File: config.mk
export PLATFORM = asap7
export DESIGN_NAME = pc_sequencer
export DESIGN_NICKNAME = d
export VERILOG_FILES = /design/src/rtl/pc_pkg.sv /design/src/rtl/pc_target_gen.sv /design/src/rtl/pc_sequencer.sv
export SDC_FILE = /design/constraint.sdc
export NUM_CORES = 1
export LEC_CHECK = 0
export ABC_CLOCK_PERIOD_IN_PS = 966
export BUFFER_PORTS_ARGS = -buffer_cell BUFx2_ASAP7_75t_R
export CORE_MARGIN = 1
export CORE_UTILIZATION = 47
export CORNER = TC
export DETAILED_ROUTE_END_ITERATION = 7
export PLACE_DENSITY = 0.68
export SYNTH_ARGS = -nofsm -noshare
export SYNTH_HDL_FRONTEND = slang
export SYNTH_SLANG_ARGS = --single-unit
File: constraint.sdc
# times in ps, capacitances in fF
create_clock -name clk -period 966 [get_ports clk]
set_input_delay 48.3 -clock clk [delete_from_list [all_inputs] [get_ports clk]]
set_output_delay 48.3 -clock clk [all_outputs]
set_load 3 [all_outputs]
File: src/rtl/pc_pkg.sv
// Shared types and constants for the fetch PC sequencer.
// Build option: PC_COMPRESSED_EN enables 2-byte instructions (+2 step, halfword targets).
package pc_pkg;

  typedef enum logic [1:0] {
    BOOT = 2'd0,
    RUN  = 2'd1,
    TRAP = 2'd2
  } pc_state_e;

  typedef enum logic [2:0] {
    SEL_SEQ      = 3'd0,
    SEL_BRANCH   = 3'd1,
    SEL_JAL      = 3'd2,
    SEL_JALR     = 3'd3,
    SEL_REDIRECT = 3'd4,
    SEL_TRAP     = 3'd5,
    SEL_HOLD     = 3'd6
  } pc_sel_e;

  localparam int INSTR_BYTES = 4;

`ifdef PC_COMPRESSED_EN
  localparam int INSTR_BYTES_C = 2;
  // Halfword alignment is legal, so only bit 0 marks a bad target.
  localparam int MISALIGN_BIT  = 0;
`else
  // Word alignment required; bit 1 set means the target straddles a word.
  localparam int MISALIGN_BIT  = 1;
`endif

endpackage

File: src/rtl/pc_target_gen.sv
// Control-transfer target generation for the fetch PC sequencer.
// Build option: PC_COMPRESSED_EN (through pc_pkg) relaxes the alignment check.
module pc_target_gen
  import pc_pkg::*;
#(
  parameter int XLEN = 32
) (
  input  logic [XLEN-1:0] pc,
  input  logic [XLEN-1:0] src1_value,
  input  logic [XLEN-1:0] imm_value,
  output logic [XLEN-1:0] branch_target,
  output logic [XLEN-1:0] jal_target,
  output logic [XLEN-1:0] jalr_target,
  output logic            branch_misaligned,
  output logic            jal_misaligned,
  output logic            jalr_misaligned
);

  // PC-relative and register-relative targets, all modulo 2^XLEN.
  always_comb begin
    branch_target     = pc + imm_value;
    jal_target        = pc + imm_value;
    jalr_target       = (src1_value + imm_value) & ~XLEN'(1);
    branch_misaligned = branch_target[MISALIGN_BIT];
    jal_misaligned    = jal_target[MISALIGN_BIT];
    jalr_misaligned   = jalr_target[MISALIGN_BIT];
  end

endmodule

File: src/rtl/pc_sequencer.sv
// Fetch PC sequencer: boot/run/trap FSM, redirect/stall/jump priority,
// misaligned-target trapping with exception PC capture.
// Build option: PC_COMPRESSED_EN adds is_compressed (+2 sequential step).
module pc_sequencer
  import pc_pkg::*;
#(
  parameter int              XLEN         = 32,
  parameter logic [XLEN-1:0] RESET_VECTOR = XLEN'(32'h0000_0000),
  parameter logic [XLEN-1:0] TRAP_VECTOR  = XLEN'(32'h0000_0100)
) (
  input  logic            clk,
  input  logic            reset,
  input  logic            stall,
  input  logic            redirect_valid,
  input  logic [XLEN-1:0] redirect_pc,
  input  logic [XLEN-1:0] src1_value,
  input  logic [XLEN-1:0] imm_value,
  input  logic            is_branch,
  input  logic            is_jump,
  input  logic            is_jalr,
`ifdef PC_COMPRESSED_EN
  input  logic            is_compressed,
`endif
  output logic [XLEN-1:0] pc,
  output logic [XLEN-1:0] pc_plus4,
  output logic            pc_valid,
  output logic            misalign_exc,
  output logic [XLEN-1:0] epc
);

  pc_state_e       state;
  pc_state_e       state_next;
  pc_sel_e         sel;
  logic [XLEN-1:0] incr;
  logic [XLEN-1:0] branch_target;
  logic [XLEN-1:0] jal_target;
  logic [XLEN-1:0] jalr_target;
  logic            branch_misaligned;
  logic            jal_misaligned;
  logic            jalr_misaligned;

  pc_target_gen #(
    .XLEN (XLEN)
  ) u_target_gen (
    .pc                (pc),
    .src1_value        (src1_value),
    .imm_value         (imm_value),
    .branch_target     (branch_target),
    .jal_target        (jal_target),
    .jalr_target       (jalr_target),
    .branch_misaligned (branch_misaligned),
    .jal_misaligned    (jal_misaligned),
    .jalr_misaligned   (jalr_misaligned)
  );

  // Sequential step size; also defines the link value.
  always_comb begin
`ifdef PC_COMPRESSED_EN
    incr = is_compressed ? XLEN'(INSTR_BYTES_C) : XLEN'(INSTR_BYTES);
`else
    incr = XLEN'(INSTR_BYTES);
`endif
    pc_plus4 = pc + incr;
  end

  // State register.
  always_ff @(posedge clk) begin
    if (reset) begin
      state <= BOOT;
    end else begin
      state <= state_next;
    end
  end

  // Next-state: BOOT lasts one cycle, a bad target enters TRAP, TRAP leaves unless held.
  always_comb begin
    state_next = state;
    case (state)
      BOOT:    state_next = RUN;
      RUN:     if (sel == SEL_TRAP) state_next = TRAP;
      TRAP:    if (sel != SEL_HOLD) state_next = RUN;
      default: state_next = BOOT;
    endcase
  end

  // Outputs: fetch-valid flag and next-PC source selection by priority.
  always_comb begin
    pc_valid = (state != BOOT);
    sel      = SEL_HOLD;
    case (state)
      RUN: begin
        if (redirect_valid)  sel = SEL_REDIRECT;
        else if (stall)      sel = SEL_HOLD;
        else if (is_jalr)    sel = jalr_misaligned   ? SEL_TRAP : SEL_JALR;
        else if (is_jump)    sel = jal_misaligned    ? SEL_TRAP : SEL_JAL;
        else if (is_branch)  sel = branch_misaligned ? SEL_TRAP : SEL_BRANCH;
        else                 sel = SEL_SEQ;
      end
      TRAP: begin
        // The trap handler's first fetch just steps forward; flushes still win.
        if (redirect_valid)  sel = SEL_REDIRECT;
        else if (stall)      sel = SEL_HOLD;
        else                 sel = SEL_SEQ;
      end
      default: sel = SEL_HOLD;
    endcase
  end

  // PC, exception PC and the single-cycle trap pulse.
  always_ff @(posedge clk) begin
    if (reset) begin
      pc           <= RESET_VECTOR;
      epc          <= '0;
      misalign_exc <= 1'b0;
    end else begin
      misalign_exc <= (sel == SEL_TRAP);
      case (sel)
        SEL_SEQ:      pc <= pc_plus4;
        SEL_BRANCH:   pc <= branch_target;
        SEL_JAL:      pc <= jal_target;
        SEL_JALR:     pc <= jalr_target;
        SEL_REDIRECT: pc <= redirect_pc;
        SEL_TRAP: begin
          pc  <= TRAP_VECTOR;
          epc <= pc;
        end
        default:      pc <= pc;
      endcase
    end
  end

endmodule

File: asap7_excerpts/config.mk
# Excerpt of asap7/config.mk
# The design's config.mk overrides what is set with ?=.
export DONT_USE_CELLS          = *x1p*_ASAP7* *xp*_ASAP7*
export DONT_USE_CELLS          += SDF* ICG*
export PLACE_DENSITY ?= 0.60
export MIN_ROUTING_LAYER       ?= M2
export MIN_CLK_ROUTING_LAYER   ?= M4
export MAX_ROUTING_LAYER       ?= M7
File: asap7_excerpts/tech.lef
# Excerpt of asap7/lef/asap7_tech_1x_201209.lef
LAYER M2
  TYPE ROUTING ;
  DIRECTION HORIZONTAL ;
  WIDTH 0.018 ;
  PITCH 0.045 0.036 ;
END M2
LAYER M3
  TYPE ROUTING ;
  DIRECTION VERTICAL ;
  PITCH 0.036 ;
  WIDTH 0.018 ;
END M3
LAYER M4
  TYPE ROUTING ;
  DIRECTION HORIZONTAL ;
  PITCH 0.048 ;
  WIDTH 0.024 ;
END M4
LAYER M5
  TYPE ROUTING ;
  DIRECTION VERTICAL ;
  PITCH 0.048 ;
  WIDTH 0.024 ;
END M5
LAYER M6
  TYPE ROUTING ;
  DIRECTION HORIZONTAL ;
  PITCH 0.064 ;
  WIDTH 0.032 ;
END M6
LAYER M7
  TYPE ROUTING ;
  DIRECTION VERTICAL ;
  PITCH 0.064 ;
  WIDTH 0.032 ;
  TYPE ROUTING ;
  DIRECTION VERTICAL ;
END M7
# Excerpt of asap7/lef/asap7sc7p5t_28_R_1x_220121a.lef
SITE asap7sc7p5t
  CLASS CORE ;
  SIZE 0.054 BY 0.270 ;
END asap7sc7p5t
File: asap7_excerpts/setRC.tcl
# Excerpt of asap7/setRC.tcl
# kohm/um and fF/um, for estimates until the routed wires are extracted.
set_layer_rc -layer M2 -resistance 4.62311E-02 -capacitance 1.84542E-01
set_layer_rc -layer M3 -resistance 3.63251E-02 -capacitance 1.53955E-01
set_layer_rc -layer M4 -resistance 2.03083E-02 -capacitance 1.89434E-01
set_layer_rc -layer M5 -resistance 1.93005E-02 -capacitance 1.71593E-01
set_layer_rc -layer M6 -resistance 1.18619E-02 -capacitance 1.76146E-01
set_layer_rc -layer M7 -resistance 1.25311E-02 -capacitance 1.47030E-01
set_wire_rc -signal -resistance 3.23151E-02 -capacitance 1.73323E-01
set_wire_rc -clock -resistance 5.13971E-02 -capacitance 1.44549E-01
File: asap7_excerpts/cells.lib
/* An excerpt, not the whole library; the values are those that the flow read. Cells: for some kinds
   of gate, the type with the most total area after synthesis. It also covers part of the worst
   setup path after synthesis. Some of that path's arcs have their delay table, with only the index
   points near the path's slews and loads. Where several tables fit an arc's edges, the slowest sets
   its delay; tables that set no delay on this path are left out. Further tables are examples, with
   their first few index points only. Units and nominal conditions, the same in each file, are given
   once. Other cells, attributes and tables are omitted. */
/* asap7/lib/NLDM/asap7sc7p5t_AO_RVT_TT_nldm_211120.lib.gz */
library (asap7sc7p5t_AO_RVT_TT_nldm_211120) {
  delay_model : table_lookup;
  capacitive_load_unit (1,ff);
  leakage_power_unit : "1pW";
  time_unit : "1ps";
  voltage_unit : "1V";
  nom_temperature : 25;
  nom_voltage : 0.7;
  operating_conditions (PVT_0P7V_25C) {
    process : 1;
    temperature : 25;
    voltage : 0.7;
  }
  lu_table_template (delay_template_7x7_x1) {
    variable_1 : input_net_transition;
    variable_2 : total_output_net_capacitance;
  }
  cell (AO221x1_ASAP7_75t_R) {
    area : 0.1458;
    pin (Y) {
      direction : output;
      function : "(A1 * A2) + (B1 * B2) + (C)";
      max_capacitance : 46.08;
      timing () {
        related_pin : "A1";
        timing_sense : positive_unate;
        timing_type : combinational;
        when : "(A2 * !B1 * !B2 * !C)";
        cell_rise (delay_template_7x7_x1) {
          index_1 ("40, 80, 160");
          index_2 ("0.72, 1.44");
          values ( \
            "37.1658, 40.8687", \
            "46.6769, 50.5557", \
            "59.9967, 63.852" \
          );
        }
      }
    }
    pin (A1) {
      direction : input;
      capacitance : 0.47191;
    }
    pin (A2) {
      direction : input;
      capacitance : 0.437606;
    }
    pin (B1) {
      direction : input;
      capacitance : 0.517836;
    }
    pin (B2) {
      direction : input;
      capacitance : 0.484954;
    }
    pin (C) {
      direction : input;
      capacitance : 0.481658;
    }
  }
}
/* asap7/lib/NLDM/asap7sc7p5t_INVBUF_RVT_TT_nldm_220122.lib.gz */
library (asap7sc7p5t_INVBUF_RVT_TT_nldm_211120) {
  lu_table_template (delay_template_7x7_x1) {
    variable_1 : input_net_transition;
    variable_2 : total_output_net_capacitance;
  }
  cell (BUFx2_ASAP7_75t_R) {
    area : 0.0729;
    pin (Y) {
      direction : output;
      function : "A";
      max_capacitance : 92.16;
      timing () {
        related_pin : "A";
        timing_sense : positive_unate;
        timing_type : combinational;
        cell_fall (delay_template_7x7_x1) {
          index_1 ("20, 40");
          index_2 ("2.88, 5.76");
          values ( \
            "26.8191, 32.0155", \
            "33.4216, 38.7057" \
          );
        }
      }
    }
    pin (A) {
      direction : input;
      capacitance : 0.534279;
    }
  }
}
/* asap7/lib/NLDM/asap7sc7p5t_OA_RVT_TT_nldm_211120.lib.gz */
library (asap7sc7p5t_OA_RVT_TT_nldm_211120) {
  lu_table_template (delay_template_7x7_x1) {
    variable_1 : input_net_transition;
    variable_2 : total_output_net_capacitance;
  }
  cell (OA211x2_ASAP7_75t_R) {
    area : 0.11664;
    pin (Y) {
      direction : output;
      function : "(A1 * B * C) + (A2 * B * C)";
      max_capacitance : 92.16;
      timing () {
        related_pin : "A1";
        timing_sense : positive_unate;
        timing_type : combinational;
        cell_rise (delay_template_7x7_x1) {
          index_1 ("5, 10, 20");
          index_2 ("1.44, 2.88");
          values ( \
            "26.0492, 30.1948", \
            "27.4444, 31.5952", \
            "30.5091, 34.6449" \
          );
        }
      }
    }
    pin (A1) {
      direction : input;
      capacitance : 0.488092;
    }
    pin (A2) {
      direction : input;
      capacitance : 0.516908;
    }
    pin (B) {
      direction : input;
      capacitance : 0.393812;
    }
    pin (C) {
      direction : input;
      capacitance : 0.404454;
    }
  }
}
/* asap7/lib/NLDM/asap7sc7p5t_SEQ_RVT_TT_nldm_220123.lib */
library (asap7sc7p5t_SEQ_RVT_TT_nldm_220123) {
  lu_table_template (delay_template_7x7) {
    variable_1 : input_net_transition;
    variable_2 : total_output_net_capacitance;
  }
  power_lut_template (passive_power_template_7x1) {
    variable_1 : input_transition_time;
  }
  cell (DFFHQNx1_ASAP7_75t_R) {
    area : 0.2916;
    leakage_power () {
      value : 229.737;
    }
    pin (QN) {
      direction : output;
      function : "IQN";
      max_capacitance : 46.08;
      timing () {
        related_pin : "CLK";
        timing_sense : non_unate;
        timing_type : rising_edge;
        cell_fall (delay_template_7x7) {
          index_1 ("5, 10, 20");
          index_2 ("1.44, 2.88, 5.76, 11.52");
          values ( \
            "50.6291, 58.9449, 71.3712, 92.0028", \
            "52.3665, 60.6831, 73.1098, 93.7363", \
            "55.6394, 63.9543, 76.3841, 97.0178" \
          );
        }
      }
    }
    pin (CLK) {
      direction : input;
      capacitance : 0.474736;
      internal_power () {
        when : "(!D * !QN)";
        fall_power (passive_power_template_7x1) {
          index_1 ("5, 10, 20");
          values ( \
            "0.573837, 0.570405, 0.564506" \
          );
        }
      }
    }
    pin (D) {
      direction : input;
      capacitance : 0.558822;
    }
    ff (IQN,IQNN) {
      clocked_on : "CLK";
      next_state : "!D";
    }
  }
}
/* asap7/lib/NLDM/asap7sc7p5t_SIMPLE_RVT_TT_nldm_211120.lib.gz */
library (asap7sc7p5t_SIMPLE_RVT_TT_nldm_211120) {
  lu_table_template (delay_template_7x7_x1) {
    variable_1 : input_net_transition;
    variable_2 : total_output_net_capacitance;
  }
  cell (AND2x2_ASAP7_75t_R) {
    area : 0.08748;
    leakage_power () {
      value : 149.786;
    }
    pin (Y) {
      direction : output;
      function : "(A * B)";
      max_capacitance : 92.16;
    }
    pin (A) {
      direction : input;
      capacitance : 0.483326;
    }
    pin (B) {
      direction : input;
      capacitance : 0.526322;
    }
  }
  cell (OR5x1_ASAP7_75t_R) {
    area : 0.11664;
    pin (Y) {
      direction : output;
      function : "(A) + (B) + (C) + (D) + (E)";
      max_capacitance : 46.08;
      timing () {
        related_pin : "D";
        timing_sense : positive_unate;
        timing_type : combinational;
        cell_fall (delay_template_7x7_x1) {
          index_1 ("10, 20, 40, 80");
          index_2 ("0.72, 1.44, 2.88, 5.76, 11.52");
          values ( \
            "45.8259, 50.3696, 57.6235, 69.4994, 90.048", \
            "47.8468, 52.3726, 59.6515, 71.5095, 92.0576", \
            "51.3961, 55.9351, 63.1926, 75.0521, 95.6129", \
            "56.8545, 61.5112, 68.937, 80.9289, 101.544" \
          );
        }
      }
    }
    pin (A) {
      direction : input;
      capacitance : 0.516661;
    }
    pin (B) {
      direction : input;
      capacitance : 0.469667;
    }
    pin (C) {
      direction : input;
      capacitance : 0.468006;
    }
    pin (D) {
      direction : input;
      capacitance : 0.468636;
    }
    pin (E) {
      direction : input;
      capacitance : 0.505944;
    }
  }
  cell (XNOR2x1_ASAP7_75t_R) {
    area : 0.17496;
    pin (Y) {
      direction : output;
      function : "(A * B) + (!A * !B)";
      max_capacitance : 46.08;
      timing () {
        related_pin : "B";
        timing_sense : negative_unate;
        timing_type : combinational;
        when : "!A";
        cell_rise (delay_template_7x7_x1) {
          index_1 ("10, 20");
          index_2 ("2.88, 5.76");
          values ( \
            "20.1253, 31.3396", \
            "22.7931, 34.0636" \
          );
        }
      }
    }
    pin (A) {
      direction : input;
      capacitance : 1.51956;
    }
    pin (B) {
      direction : input;
      capacitance : 1.51635;
    }
  }
  cell (XNOR2x2_ASAP7_75t_R) {
    area : 0.16038;
    leakage_power () {
      value : 236.537;
    }
    pin (Y) {
      direction : output;
      function : "(A * B) + (!A * !B)";
      max_capacitance : 92.16;
    }
    pin (A) {
      direction : input;
      capacitance : 0.972655;
    }
    pin (B) {
      direction : input;
      capacitance : 0.940348;
    }
  }
}
# Yosys cells after proc, flatten, opt, wreduce, memory -nomap -nowiden
# Cells that the tools add are included.
# op_classes
n_reduce_logical	6
n_eq_ne	10
n_addsub	3
muxes	15
# op_table
operator	count
32-bit one-hot mux with 5 select lines	1
32-bit adder	2
32-bit by 3-bit adder with 32-bit output, second input constant	1
3-bit two-way mux	10
3-bit by 2-bit == test with 1-bit output, second input constant	2
3-bit == test, second input constant	2
2-bit one-hot mux with 3 select lines	1
3-bit one-hot mux with 2 select lines	1
5-bit nonzero test	1
2-bit two-way mux	2
2-bit != test, second input constant	2
3-bit by 1-bit == test with 1-bit output, second input constant	1
3-bit zero test	1
3-bit != test, second input constant	1
2-bit by 1-bit == test with 1-bit output, second input constant	1
2-bit == test, second input constant	1
2-bit zero test	1
2-bit AND reduction	1
2-bit nonzero test	1
2-bit OR reduction	1
# totals
in_bits	103
reg_bits	67
wordCells	38

# Longest topological paths before layout
# logic_depth
ltp_word	11
depth_mapped	13
mapped_depth_nobuf	13

# By module
# A second synthesis with hierarchy kept.
# hier_totals
hier_cells	1120
hier_area_um2	133.582
# by_module_without_submodules
mod	seq_area_each_um2	area_each_um2	cells_each	instances
pc_target_gen	0.000	68.468	606	1
pc_sequencer	19.537	65.114	514	1

# Worst setup path before layout
# No wires, ideal clock.
# synth_timing
path_kind	flip-flop to flip-flop
from	register pc[2]
to	register pc[31]
path_slack_ps	436.0
period_less_slack_ps	530.0
path_stages_with_launch	12
arrival_time_ps	509.9
path_cell_list	DFFHQNx1 > BUFx2 > OR5x1 > OR5x1 > OR5x1 > OR4x1 > OR3x1 > OR2x2 > OR3x1 > XNOR2x1 > AO221x1 > OA211x2
# synth_via
elab_chain_cells	2
elab_cells_between_ends	3
# synth_lines
item	line	rtl
start: declaration	pc_sequencer.sv:24	output logic [XLEN-1:0] pc,
start signal: assignment	pc_sequencer.sv:118	SEL_SEQ: pc <= pc_plus4;
start signal: assignment	pc_sequencer.sv:119	SEL_BRANCH: pc <= branch_target;
start signal: assignment	pc_sequencer.sv:120	SEL_JAL: pc <= jal_target;
32-bit by 3-bit adder with 32-bit output	pc_sequencer.sv:63	pc_plus4 = pc + incr;
via pc_plus4[31]	pc_sequencer.sv:25	output logic [XLEN-1:0] pc_plus4,
32-bit one-hot mux with 5 select lines	pc_sequencer.sv:117	case (sel)
# The timed path passes the listed nets, and every way through them passes these cells.
# A chain may end at the register's enable or synchronous reset.

# Final worst setup path
# layout_timing
from	register pc[2]
to	output port pc_plus4[31]
# layout_via
elab_chain_cells	1
# layout_lines
item	line
32-bit by 3-bit adder with 32-bit output	pc_sequencer.sv:63
end: declaration	pc_sequencer.sv:25
# No other way between the ends.

# The excerpt's cells in the synthesized netlist
# synth_cells_by_type
cell_type	count	area_um2
DFFHQNx1	67	19.537
XNOR2x2	75	12.028
AND2x2	128	11.197
AO221x1	49	7.144
OA211x2	56	6.532
BUFx2	64	4.666
OR5x1	3	0.350
XNOR2x1	1	0.175
other types (29)	574	58.145
total	1017	119.775

# Worst setup path after synthesis, arc by arc
# No wires, ideal clock.
# synth_launch
path_kind	flip-flop to flip-flop
launch_clk_at_ps	0.0
# synth_arcs
cell_type	arc	edge_in_out	input_slew_ps	output_load_fF	arc_delay_ps	t_out_ps
DFFHQNx1	CLK->QN	rise->fall	0.0	3.53	60.0	60.0
BUFx2	A->Y	fall->fall	39.1	5.12	37.2	97.3
OR5x1	A->Y	fall->fall	22.2	2.81	51.7	148.9
OR5x1	D->Y	fall->fall	31.0	2.81	61.3	210.2
OR5x1	D->Y	fall->fall	31.1	3.44	63.9	274.1
OR4x1	D->Y	fall->fall	35.1	2.45	50.8	324.9
OR3x1	C->Y	fall->fall	26.0	1.91	37.8	362.7
OR2x2	B->Y	fall->fall	20.5	1.39	27.3	390.1
OR3x1	C->Y	fall->fall	11.7	1.52	33.3	423.4
XNOR2x1	B->Y	fall->rise	17.9	3.46	24.5	447.9
AO221x1	A1->Y	rise->rise	42.0	0.48	36.4	484.4
OA211x2	A1->Y	rise->rise	12.1	0.56	25.5	509.9
# synth_capture
arrival_time_ps	509.9
required_time_ps	945.9
path_slack_ps	436.0

==> metrics.md <==
| Metric | Value |
|---|---|
| Async set-reset flop share out of synthesis | 0 |
| Worst-path maximum fanout | 8 |
| Most common cell in the netlist | AND2x2 |
| Placement Setup Slack | 423 ps |
| Hold/Removal Path Class | in2reg |
| Fin nets | 1272 |
| Synthesized flop and latch total | 67 |
| Fmax | 1650 MHz |
| Run status | finished, final reports clean |
| Setup bufs post-CTS | 0 |
| Die area | roughly 320 um2 |
| Gr ovfl total | 0 |
| Hold Fails Final Rpt | 0 |
| CP endpoint kind | output port |
| Leak | 0.119 uW |
| Clock buffer count from CTS | 9 |
| YS warnings | 1 |
| Largest net degree at the start of global routing | 67 |
| Main synth FF type | DFFHQNx1 |
| Area leader, netlist | DFFHQNx1 |
| Core Region | around 250 um2 |
| Die H | 18.0 um |
| VDD IR-drop max | 1250 uV |
| Hold Startpoint | reset |
| Top post-synthesis cells by count | AND2x2, AO21x1, INVx1, XNOR2x2, NAND2x1 |
| Mean post-synth cell area | approximately 0.12 um2 |
| Area share of the largest cell type after synthesis | 0.163 |
| Required @ worst endpoint | 918 ps |
| Reg2reg setup slack | 416 ps |
| H-Tree Depth | 3 |
| Design area | 136 um2 |
| Number of port buffers | 200 |
| Synth Net Count | roughly 1100 |
| Share of cells above drive strength 1 | 0.565 |
| Gate Count Post-Synth | 1017 |
| Drt total wl | 3180 um |
| GRT Total Usage | 0.117 |
| Setup WS post-layout | between 300 and 400 ps |
| Worst hold path depth | 3 |
| Placed Area | 133 um2 |
| WHS Endpoint | pc[25] |
| Max-cap violation count | 0 |
| Vias in the first global route | 9072 |
| Routed wire per std cell | 2.47 um |
| Synth Cell Area | 120 um2 |
| Synth top area cells | DFFHQNx1, XNOR2x2, AND2x2 |
| Period utilisation layout | 0.628 |
| Clock-pin slew on the worst setup and hold paths | approximately 22 ps |
| Kind of critical path | reg2out |
| Startpoint types | flip-flop |
| Cell variety after synth | 37 |
| DR pass1 iterations | 4 |
| Reg2reg end | pc[5] |
| Fin. max-slew vios | 0 |
| Post-cts resize count | 0 |
| Starting DRT DRC Count | 274 |
| Final worst path period need | 607 ps |
| First-pass GRT wire length | 4780 um |
| FP Rows | 58 |
| Synth-to-Final Area Change | 13.3% |
| Clock skew | 5.05 ps |
| Filler cells | 1488 |
| CTS Buffer Depth | 2 |
| Unrepaired setup endpoints after global routing | no |
| Post-synthesis sequential area ratio | 0.163 |
| Setup TNS | 0 ps |
| CP arrival | 558 ps |
| Slew HR | 0.270 |
| Least-Margin Pin Slew | 234 ps |
| Diode count | 0 |
| ANT nets after route | 0 |
| Initial Utilization | 0.480 |
| Ports | between 200 and 250 |
| Reg2reg start | pc[0] |
| Final setup fails | 0 |
| Later-pin clock latency in the skew report | 65 ps |
| Path depth of the worst reg2reg path | 11 |
| Via count | 10100 |
| HPWL after DPL | between 2000 and 3000 um |
| Drt via density | ~7.8 |
| PD cells | 2700 nW/um2 |
| Post-CTS Hold Fix Bufs | 0 |
| RD Place Congestion | 0.574 |
| CTS tree | built |
| Chip Width | between 15 and 20 um |
| DRC | 0 |
| Root buffer cell | BUFx4 |
| Clk sinks | 67 |
## routing by layer
metal  vias up  track usage  wire length, um
M1        3854            -                -
M2        5453        0.280             1260
M3         616        0.228             1480
M4         139       0.0277              308
M5           0       0.0328              128
M6           0            0                0
M7           -            0                0
## how the worst max path moves through the flow
| stage | depth (start not counted) | startpoint | endpoint | slack, ps |
|---|---|---|---|---|
| 2_1_floorplan | 11 | pc[2] | pc[31] | 436 |
| 6_report | 9 | pc[2] | pc_plus4[31] | 359 |
| 5_1_grt | 9 | pc[2] | pc_plus4[31] | 341 |
| 3_3_place_gp | 11 | pc[0] | pc[5] | 429 |
| 3_5_place_dp | 11 | pc[0] | pc[5] | 423 |
| 4_1_cts | 9 | pc[2] | pc_plus4[31] | 360 |
## kinds of logic after synthesis
logic type,synth area share
simple gates,0.244
compound gates,0.266
buf+inv,0.0707
xor+xnor,0.189
flops,0.163
fa+ha+maj,0.0670
## metrics by stage
stage | total power (uW) | hold WS, ps | util | instances
6_report | 367 | 18.2 | 0.544 | 1288
5_1_grt | 379 | 13.9 | 0.544 | 1288
4_1_cts | 367 | 15.3 | 0.544 | 1288
3_5_place_dp | 290 | 75.6 | 0.535 | 1272
3_3_place_gp | 289 | 74.9 | 0.535 | 1272
2_1_floorplan | 255 | 64.7 | - | 1017
## cell usage in the layout, fill, tap and decap left out, types with 6 or more instances in the layout
cell	synthesis	final
MAJx2	58	58
AO222x2	9	9
OA21x2	22	22
DFFHQNx1	67	67
BUFx2	64	200
XNOR2x2	75	75
OR3x1	18	18
AOI211x1	6	6
AND2x2	128	128
XOR2x2	65	65
OAI21x1	14	14
AO21x1	87	87
AND4x1	9	9
BUFx4	0	9
AO221x1	49	49
AOI21x1	10	10
INVx1	87	86
OR2x2	24	24
NOR2x1	15	15
AO32x1	6	6
NAND2x1	70	70
AND3x1	45	45
OA211x2	56	56
OR4x1	8	8
## registers in the layout, indices dropped and copies added (netlist names)
name	cells
pc	32
misalign_exc	1
epc	32
state	2
## worst max-delay path: stages, from the launching register on
cell	delay [ps]
DFFHQNx1	80
OR5x1	65
OR5x1	66
OR5x1	70
OR4x1	55
OR3x1	40
OR2x2	29
OR3x1	34
XNOR2x1	25
BUFx2	27
## final cells by class
class	count	area [um2]	share of cell area
Multi-Input combinational cell	799	91.8	0.676
Clock buffer	16	2.41	0.0177
Timing Repair Buffer	203	14.8	0.109
Sequential cell	67	19.5	0.144
Tap cell	116	3.38	0.0249
Inverter	87	3.82	0.0281
## where the power goes
group / total (uW) / internal, uW / switching, uW / leakage, uW
combinational: 188 / 98.4 / 90.0 / 0.101
sequential: 98.5 / 90.4 / 8.16 / 0.0150
clock: 80.2 / 48.0 / 32.2 / 0.00329
total: 367 / 237 / 130 / 0.119
Power figures use the tool's default switching activity.
